### src/rtl/instr_decode.sv
// Decode stage: IF/ID register, 32-entry register file with write-through bypass,
// control decode and the ID/EX pipeline register feeding execute.
module instr_decode #(
   parameter int          DATA_W    = 32,
   parameter int          REG_AW    = 5,
   parameter logic [31:0] NOP_INSTR = 32'h00000000
) (
   input  logic              clk,
   input  logic              reset,
   input  logic [31:0]       pc_next_in,
   input  logic [31:0]       instruction_in,
   input  logic              stall,
   input  logic              flush,
   input  logic              wb_reg_write,
   input  logic [REG_AW-1:0] wb_write_reg,
   input  logic [DATA_W-1:0] wb_write_data,
   output logic [31:0]       pc_next_out,
   output logic [DATA_W-1:0] read_data1,
   output logic [DATA_W-1:0] read_data2,
   output logic [DATA_W-1:0] imm_ext,
   output logic [REG_AW-1:0] rs_out,
   output logic [REG_AW-1:0] rt_out,
   output logic [REG_AW-1:0] rd_out,
   output logic              reg_dst,
   output logic              alu_src,
   output logic              mem_to_reg,
   output logic              reg_write,
   output logic              mem_read,
   output logic              mem_write,
   output logic              branch,
   output logic [1:0]        alu_op,
   output logic              illegal_op
);

   localparam int NREGS = 2 ** REG_AW;

   localparam logic [5:0] OP_RTYPE = 6'h00;
   localparam logic [5:0] OP_LW    = 6'h23;
   localparam logic [5:0] OP_SW    = 6'h2B;
   localparam logic [5:0] OP_BEQ   = 6'h04;
   localparam logic [5:0] OP_ADDI  = 6'h08;

   logic [31:0]       ifid_instr;
   logic [31:0]       ifid_pc;
   logic [DATA_W-1:0] regs [NREGS];

   logic [REG_AW-1:0] dec_rs, dec_rt, dec_rd;
   logic [DATA_W-1:0] dec_rd1, dec_rd2, dec_imm;
   logic              dec_reg_dst, dec_alu_src, dec_mem_to_reg, dec_reg_write;
   logic              dec_mem_read, dec_mem_write, dec_branch, dec_illegal;
   logic [1:0]        dec_alu_op;
   logic              wb_active;

   // IF/ID register: flush wins over stall
   always_ff @(posedge clk or negedge reset) begin
      if (!reset) begin
         ifid_instr <= NOP_INSTR;
         ifid_pc    <= '0;
      end else if (flush) begin
         ifid_instr <= NOP_INSTR;
         ifid_pc    <= '0;
      end else if (!stall) begin
         ifid_instr <= instruction_in;
         ifid_pc    <= pc_next_in;
      end
   end

   assign wb_active = wb_reg_write && (wb_write_reg != '0);

   // Register file; entry 0 is never written so it stays zero
   always_ff @(posedge clk or negedge reset) begin
      if (!reset) begin
         for (int i = 0; i < NREGS; i++) regs[i] <= '0;
      end else if (wb_active) begin
         regs[wb_write_reg] <= wb_write_data;
      end
   end

   assign dec_rs  = ifid_instr[25:21];
   assign dec_rt  = ifid_instr[20:16];
   assign dec_rd  = ifid_instr[15:11];
   assign dec_imm = {{(DATA_W-16){ifid_instr[15]}}, ifid_instr[15:0]};

   // Write-through bypass lets an instruction see a result retiring this cycle
   always_comb begin
      dec_rd1 = '0;
      dec_rd2 = '0;
      if (dec_rs != '0) dec_rd1 = (wb_active && wb_write_reg == dec_rs) ? wb_write_data : regs[dec_rs];
      if (dec_rt != '0) dec_rd2 = (wb_active && wb_write_reg == dec_rt) ? wb_write_data : regs[dec_rt];
   end

   always_comb begin
      dec_reg_dst    = 1'b0;
      dec_alu_src    = 1'b0;
      dec_mem_to_reg = 1'b0;
      dec_reg_write  = 1'b0;
      dec_mem_read   = 1'b0;
      dec_mem_write  = 1'b0;
      dec_branch     = 1'b0;
      dec_alu_op     = 2'b00;
      dec_illegal    = 1'b0;
      case (ifid_instr[31:26])
         OP_RTYPE: begin
            dec_reg_dst   = 1'b1;
            dec_reg_write = 1'b1;
            dec_alu_op    = 2'b10;
         end
         OP_LW: begin
            dec_alu_src    = 1'b1;
            dec_mem_to_reg = 1'b1;
            dec_reg_write  = 1'b1;
            dec_mem_read   = 1'b1;
         end
         OP_SW: begin
            dec_alu_src   = 1'b1;
            dec_mem_write = 1'b1;
         end
         OP_BEQ: begin
            dec_branch = 1'b1;
            dec_alu_op = 2'b01;
         end
         OP_ADDI: begin
            dec_alu_src   = 1'b1;
            dec_reg_write = 1'b1;
         end
         default: dec_illegal = 1'b1;
      endcase
   end

   // ID/EX register; stall or flush turns the controls into a bubble
   always_ff @(posedge clk or negedge reset) begin
      if (!reset) begin
         pc_next_out <= '0;
         read_data1  <= '0;
         read_data2  <= '0;
         imm_ext     <= '0;
         rs_out      <= '0;
         rt_out      <= '0;
         rd_out      <= '0;
         reg_dst     <= 1'b0;
         alu_src     <= 1'b0;
         mem_to_reg  <= 1'b0;
         reg_write   <= 1'b0;
         mem_read    <= 1'b0;
         mem_write   <= 1'b0;
         branch      <= 1'b0;
         alu_op      <= 2'b00;
         illegal_op  <= 1'b0;
      end else begin
         pc_next_out <= ifid_pc;
         read_data1  <= dec_rd1;
         read_data2  <= dec_rd2;
         imm_ext     <= dec_imm;
         rs_out      <= dec_rs;
         rt_out      <= dec_rt;
         rd_out      <= dec_rd;
         if (stall || flush) begin
            reg_dst    <= 1'b0;
            alu_src    <= 1'b0;
            mem_to_reg <= 1'b0;
            reg_write  <= 1'b0;
            mem_read   <= 1'b0;
            mem_write  <= 1'b0;
            branch     <= 1'b0;
            alu_op     <= 2'b00;
            illegal_op <= 1'b0;
         end else begin
            reg_dst    <= dec_reg_dst;
            alu_src    <= dec_alu_src;
            mem_to_reg <= dec_mem_to_reg;
            reg_write  <= dec_reg_write;
            mem_read   <= dec_mem_read;
            mem_write  <= dec_mem_write;
            branch     <= dec_branch;
            alu_op     <= dec_alu_op;
            illegal_op <= dec_illegal;
         end
      end
   end

endmodule

### config.mk
export PLATFORM = ihp-sg13g2
export DESIGN_NAME = instr_decode
export DESIGN_NICKNAME = d
export VERILOG_FILES = /design/src/rtl/instr_decode.sv
export SDC_FILE = /design/constraint.sdc
export NUM_CORES = 2
export LEC_CHECK = 0
export BUFFER_PORTS_ARGS = -buffer_cell sg13g2_buf_2
export CELL_PAD_IN_SITES_DETAIL_PLACEMENT = 0
export CELL_PAD_IN_SITES_GLOBAL_PLACEMENT = 1
export CORE_MARGIN = 22
export CORE_UTILIZATION = 58
export CTS_BUF_LIST = sg13g2_buf_4
export DETAILED_ROUTE_END_ITERATION = 8
export PLACE_DENSITY = 0.95
export SLEW_MARGIN = 10
export SYNTH_ARGS = -nofsm -noshare
export SYNTH_HDL_FRONTEND = slang
export SYNTH_SLANG_ARGS = --single-unit
### constraint.sdc
create_clock -name clk -period 2 [get_ports clk]
set_input_delay 0.3 -clock clk [delete_from_list [all_inputs] [get_ports clk]]
set_output_delay 0.3 -clock clk [all_outputs]
set_load 0.05 [all_outputs]
==> impl_metrics.yaml <==
critical_path:
  required_ns: 2.52
  reg2reg_from: "ifid_instr[22]"
  critPathBufInv: 4
  cpLargestDelayFamily: "buffers and inverters"
  rr_endpoint: "read_data1[0]"
  critPathMaxFanout: 8
  startpoint_type: "flip-flop"
  cp_slowest_stage_delay_ns: 0.37
  crit_path_top_delay_cell: "buf_1"
  r2r_slack_ns: 0.07
  r2r_cells: 8
  critical_path_class: "reg -> reg"
  arrival_ns: 2.46
  worstPathCellList: "inv_4, buf_2, buf_1, buf_1, mux2_1, nor2_1, nor4_1, mux2_1"
  endpoint_kind: "flip-flop"
route:
  metal3_wirelength_mm: 124
  dr.pass1.iters: 5
  vias: 44926
  ant_nets: 0
  routedWlPerCell_um: 49.5
  drt_wl_total_mm: 280
  drt-metal2-wl_mm: 134
  vias_per_cell: 7.94
  dr_wl_metal4_mm: 21.2
  drt_iter0_drc: 3680
  topRoutingLayerUsed: "Metal5"
  drc: 0
yosys:
  yosys.area_share.xor_xnor: 0.00129
  yosysUniqueCellTypes: 39
  ys_seq_area_frac: 0.515
  ys_warn_count: 1
  syn_nets: 4554
  synthMuxAreaShare: 0.334
  yosys.area_share.simple: 0.0472
  synth_comb_area_leader: "multiplexers"
  synth_compound_area_frac: 0.0372
  synth_seq_cells: 1185
  syn-cell-area_mm2: 0.113
  syn_area_per_cell_um2: 25.3
  synth_cells: 4448
die:
  pin_count: 259
  std_cell_rows: 116
  start_util: 0.584
  die_h_um: 485
  core-area_mm2: 0.193
  taps: 0
  dieArea_mm2: 0.235
  die_w_um: 485
finish:
  layout.area.seq_mm2: 0.0581
  final_util: 0.642
  fillCellCount: 8343
  fin_area_mm2: 0.124
  diodes: 0
  layout_commonest_cell: "mux2_1"
  syn_to_final_growth_pct: 9.94
  drive_gt1_frac: 0.166
  mostFrequentLayoutCells: "mux2_1 (1248), dfrbpq_1 (1184), buf_1 (624)"
  multi_input_area_mm2: 0.0474
  nNetsFinal: 5633
sta:
  fanout_violations: 1
  worst_slew_pin_slew_ns: 0.897
  period_needed_ns: 1.93
  relSlewSlack: 0.642
  tns_ns: 0
  grt_setup_unrepaired: "no"
  fin_hold_ws_ns: 0.114
  fin_crit_sh: 0.967
  setup_viol_count_final: 0
  hold_viol: 0
  slew_violations: 0
  max_freq_mhz: 517
  fin_skew_ns: 0.0494
  setup_slack_ns: 0.0654
global_routing:
  grt_pass1_wl_mm: 396
  overflow: 0
  antenna_found_initial: 1
  grt_pass1_vias: 44355
  grt_max_degree: 17
  grtUsageTotal: 0.149
clock_network:
  clock-sinks: 1185
  clk-insertion-delay-late_ns: 0.68
  ctsLongestPathBuffers: 4
  cts_tree: "built"
  cts-root-buf: "buf_4"
  clk_pin_slew_ns: 0.05
  cts_buffers: 250
  htreeDepth: 5
status:
  outcome: "complete, but fails checks"
  violations: "fanout limit"
worst_hold_path:
  hold_path.class: "in -> async"
placed_design:
  preCtsSetupSlack_ns: 0.0907
  dpl-instance-area_mm2: 0.117
  place_hpwl_mm: 207
  io_buffers: 258
  gp_congestion: 0.529
pwr:
  ir_drop_v: 0.00851
  power_switching_uw: 12000
  power_density_mw_per_mm2: 479
  clkPwrFrac: 0.188
  intPower_uw: 47300
  switching_share: 0.202
  seq_power_share: 0.666
  leakage_uw: 5.28
  power_frac_comb: 0.145
job:
  cap_violations: 0
[layout make-up]
| class | count | area share |
|---|---|---|
| flip-flops and latches | 1185 | 0.468 |
| multi-input cells | 2660 | 0.382 |
| repair buffers | 1368 | 0.110 |
| clock buffers | 259 | 0.0303 |
| clock inverters | 125 | 0.00635 |
| inverters | 62 | 0.00283 |
[how the worst max path moves through the flow]
stage / start / endpoint / slack, ns / depth (start not counted)
6_report: ifid_instr[22] / read_data1[0] / 0.07 / 8
5_1_grt: ifid_instr[22] / read_data1[0] / 0.00007 / 8
4_1_cts: ifid_instr[23] / read_data1[21] / 0.06 / 8
3_5_place_dp: ifid_instr[23] / read_data1[21] / 0.09 / 8
3_3_place_gp: ifid_instr[23] / read_data1[21] / 0.1 / 8
2_1_floorplan: wb_write_reg[2] / read_data2[27] / 0.72 / 9
[worst min-delay path, delay by kind of cell]
kind	cells	cell delay [ns]
buffers and inverters	3	0.36
[Yosys cell counts, drive strengths merged]
| cell | n | area (um^2) |
|---|---|---|
| a21oi | 94 | 853 |
| or4 | 5 | 74.4 |
| nor2b | 27 | 249 |
| nand3b | 10 | 127 |
| xnor2 | 8 | 116 |
| or2 | 12 | 109 |
| dfrbpq | 1185 | 58100 |
| and3 | 3 | 38.1 |
| xor2 | 2 | 29.0 |
| nand2b | 90 | 816 |
| a21o | 32 | 406 |
| nand4 | 21 | 229 |
| nor2 | 196 | 1430 |
| and2 | 12 | 109 |
| nand2 | 128 | 933 |
| mux4 | 395 | 15100 |
| buf | 541 | 6990 |
| inv | 62 | 350 |
| nor3 | 33 | 307 |
| or3 | 8 | 102 |
| and4 | 2 | 29.0 |
| o21ai | 108 | 980 |
| nand3 | 30 | 272 |
| mux2 | 1248 | 22600 |
| nor4 | 44 | 501 |
| a221oi | 83 | 1200 |
| a22oi | 69 | 749 |
[power groups by stage]
stage / Clock [uW] / Combinational (uW) / Sequential, uW
after floorplan: 0 / 5940 / 39300
after global placement: 0 / 8070 / 39600
after detailed placement: 0 / 8280 / 39800
after CTS: 10900 / 8480 / 39400
after global routing: 11900 / 9070 / 39800
final: 11200 / 8620 / 39500
[flip-flops by register name, summed over array words and instances, names as in the netlist]
name,count
read_data2,32
alu_src,1
rt_out,5
reg_write,1
imm_ext,16
ifid_pc,32
alu_op,2
mem_read,1
illegal_op,1
ifid_instr,32
mem_write,1
pc_next_out,32
regs,992
read_data1,32
rs_out,5
[cell families after synthesis]
| kind of cell | Yosys count |
|---|---|
| XOR/XNOR | 10 |
| buffers and inverters | 603 |
| AND/OR/NAND/NOR | 621 |
| multiplexers | 1643 |
| flip-flops | 1185 |
| AO/OA/AOI/OAI | 386 |
[per-layer routing]
layer,up-vias,global-route usage
Metal1,20136,-
Metal2,22197,0.357
Metal3,2512,0.237
Metal4,81,0.0138
Metal5,-,0.00105
[stage by stage]
stage	std cells	total power, uW
6_report	5659	59300
4_1_cts	5659	58800
5_1_grt	5659	60700
3_3_place_gp	5156	47700
2_1_floorplan	4448	45300
3_5_place_dp	5156	48100
[timing repair]
| item | in CTS | in global routing |
|---|---|---|
| hold buffers | 119 | 0 |
| endpoints found under the setup margin | 0 | 9 |
| hold endpoints to repair | 479 | 0 |
| resized for setup | 0 | 1 |
| setup buffers | 0 | 0 |
Power figures use the tool's default switching activity.
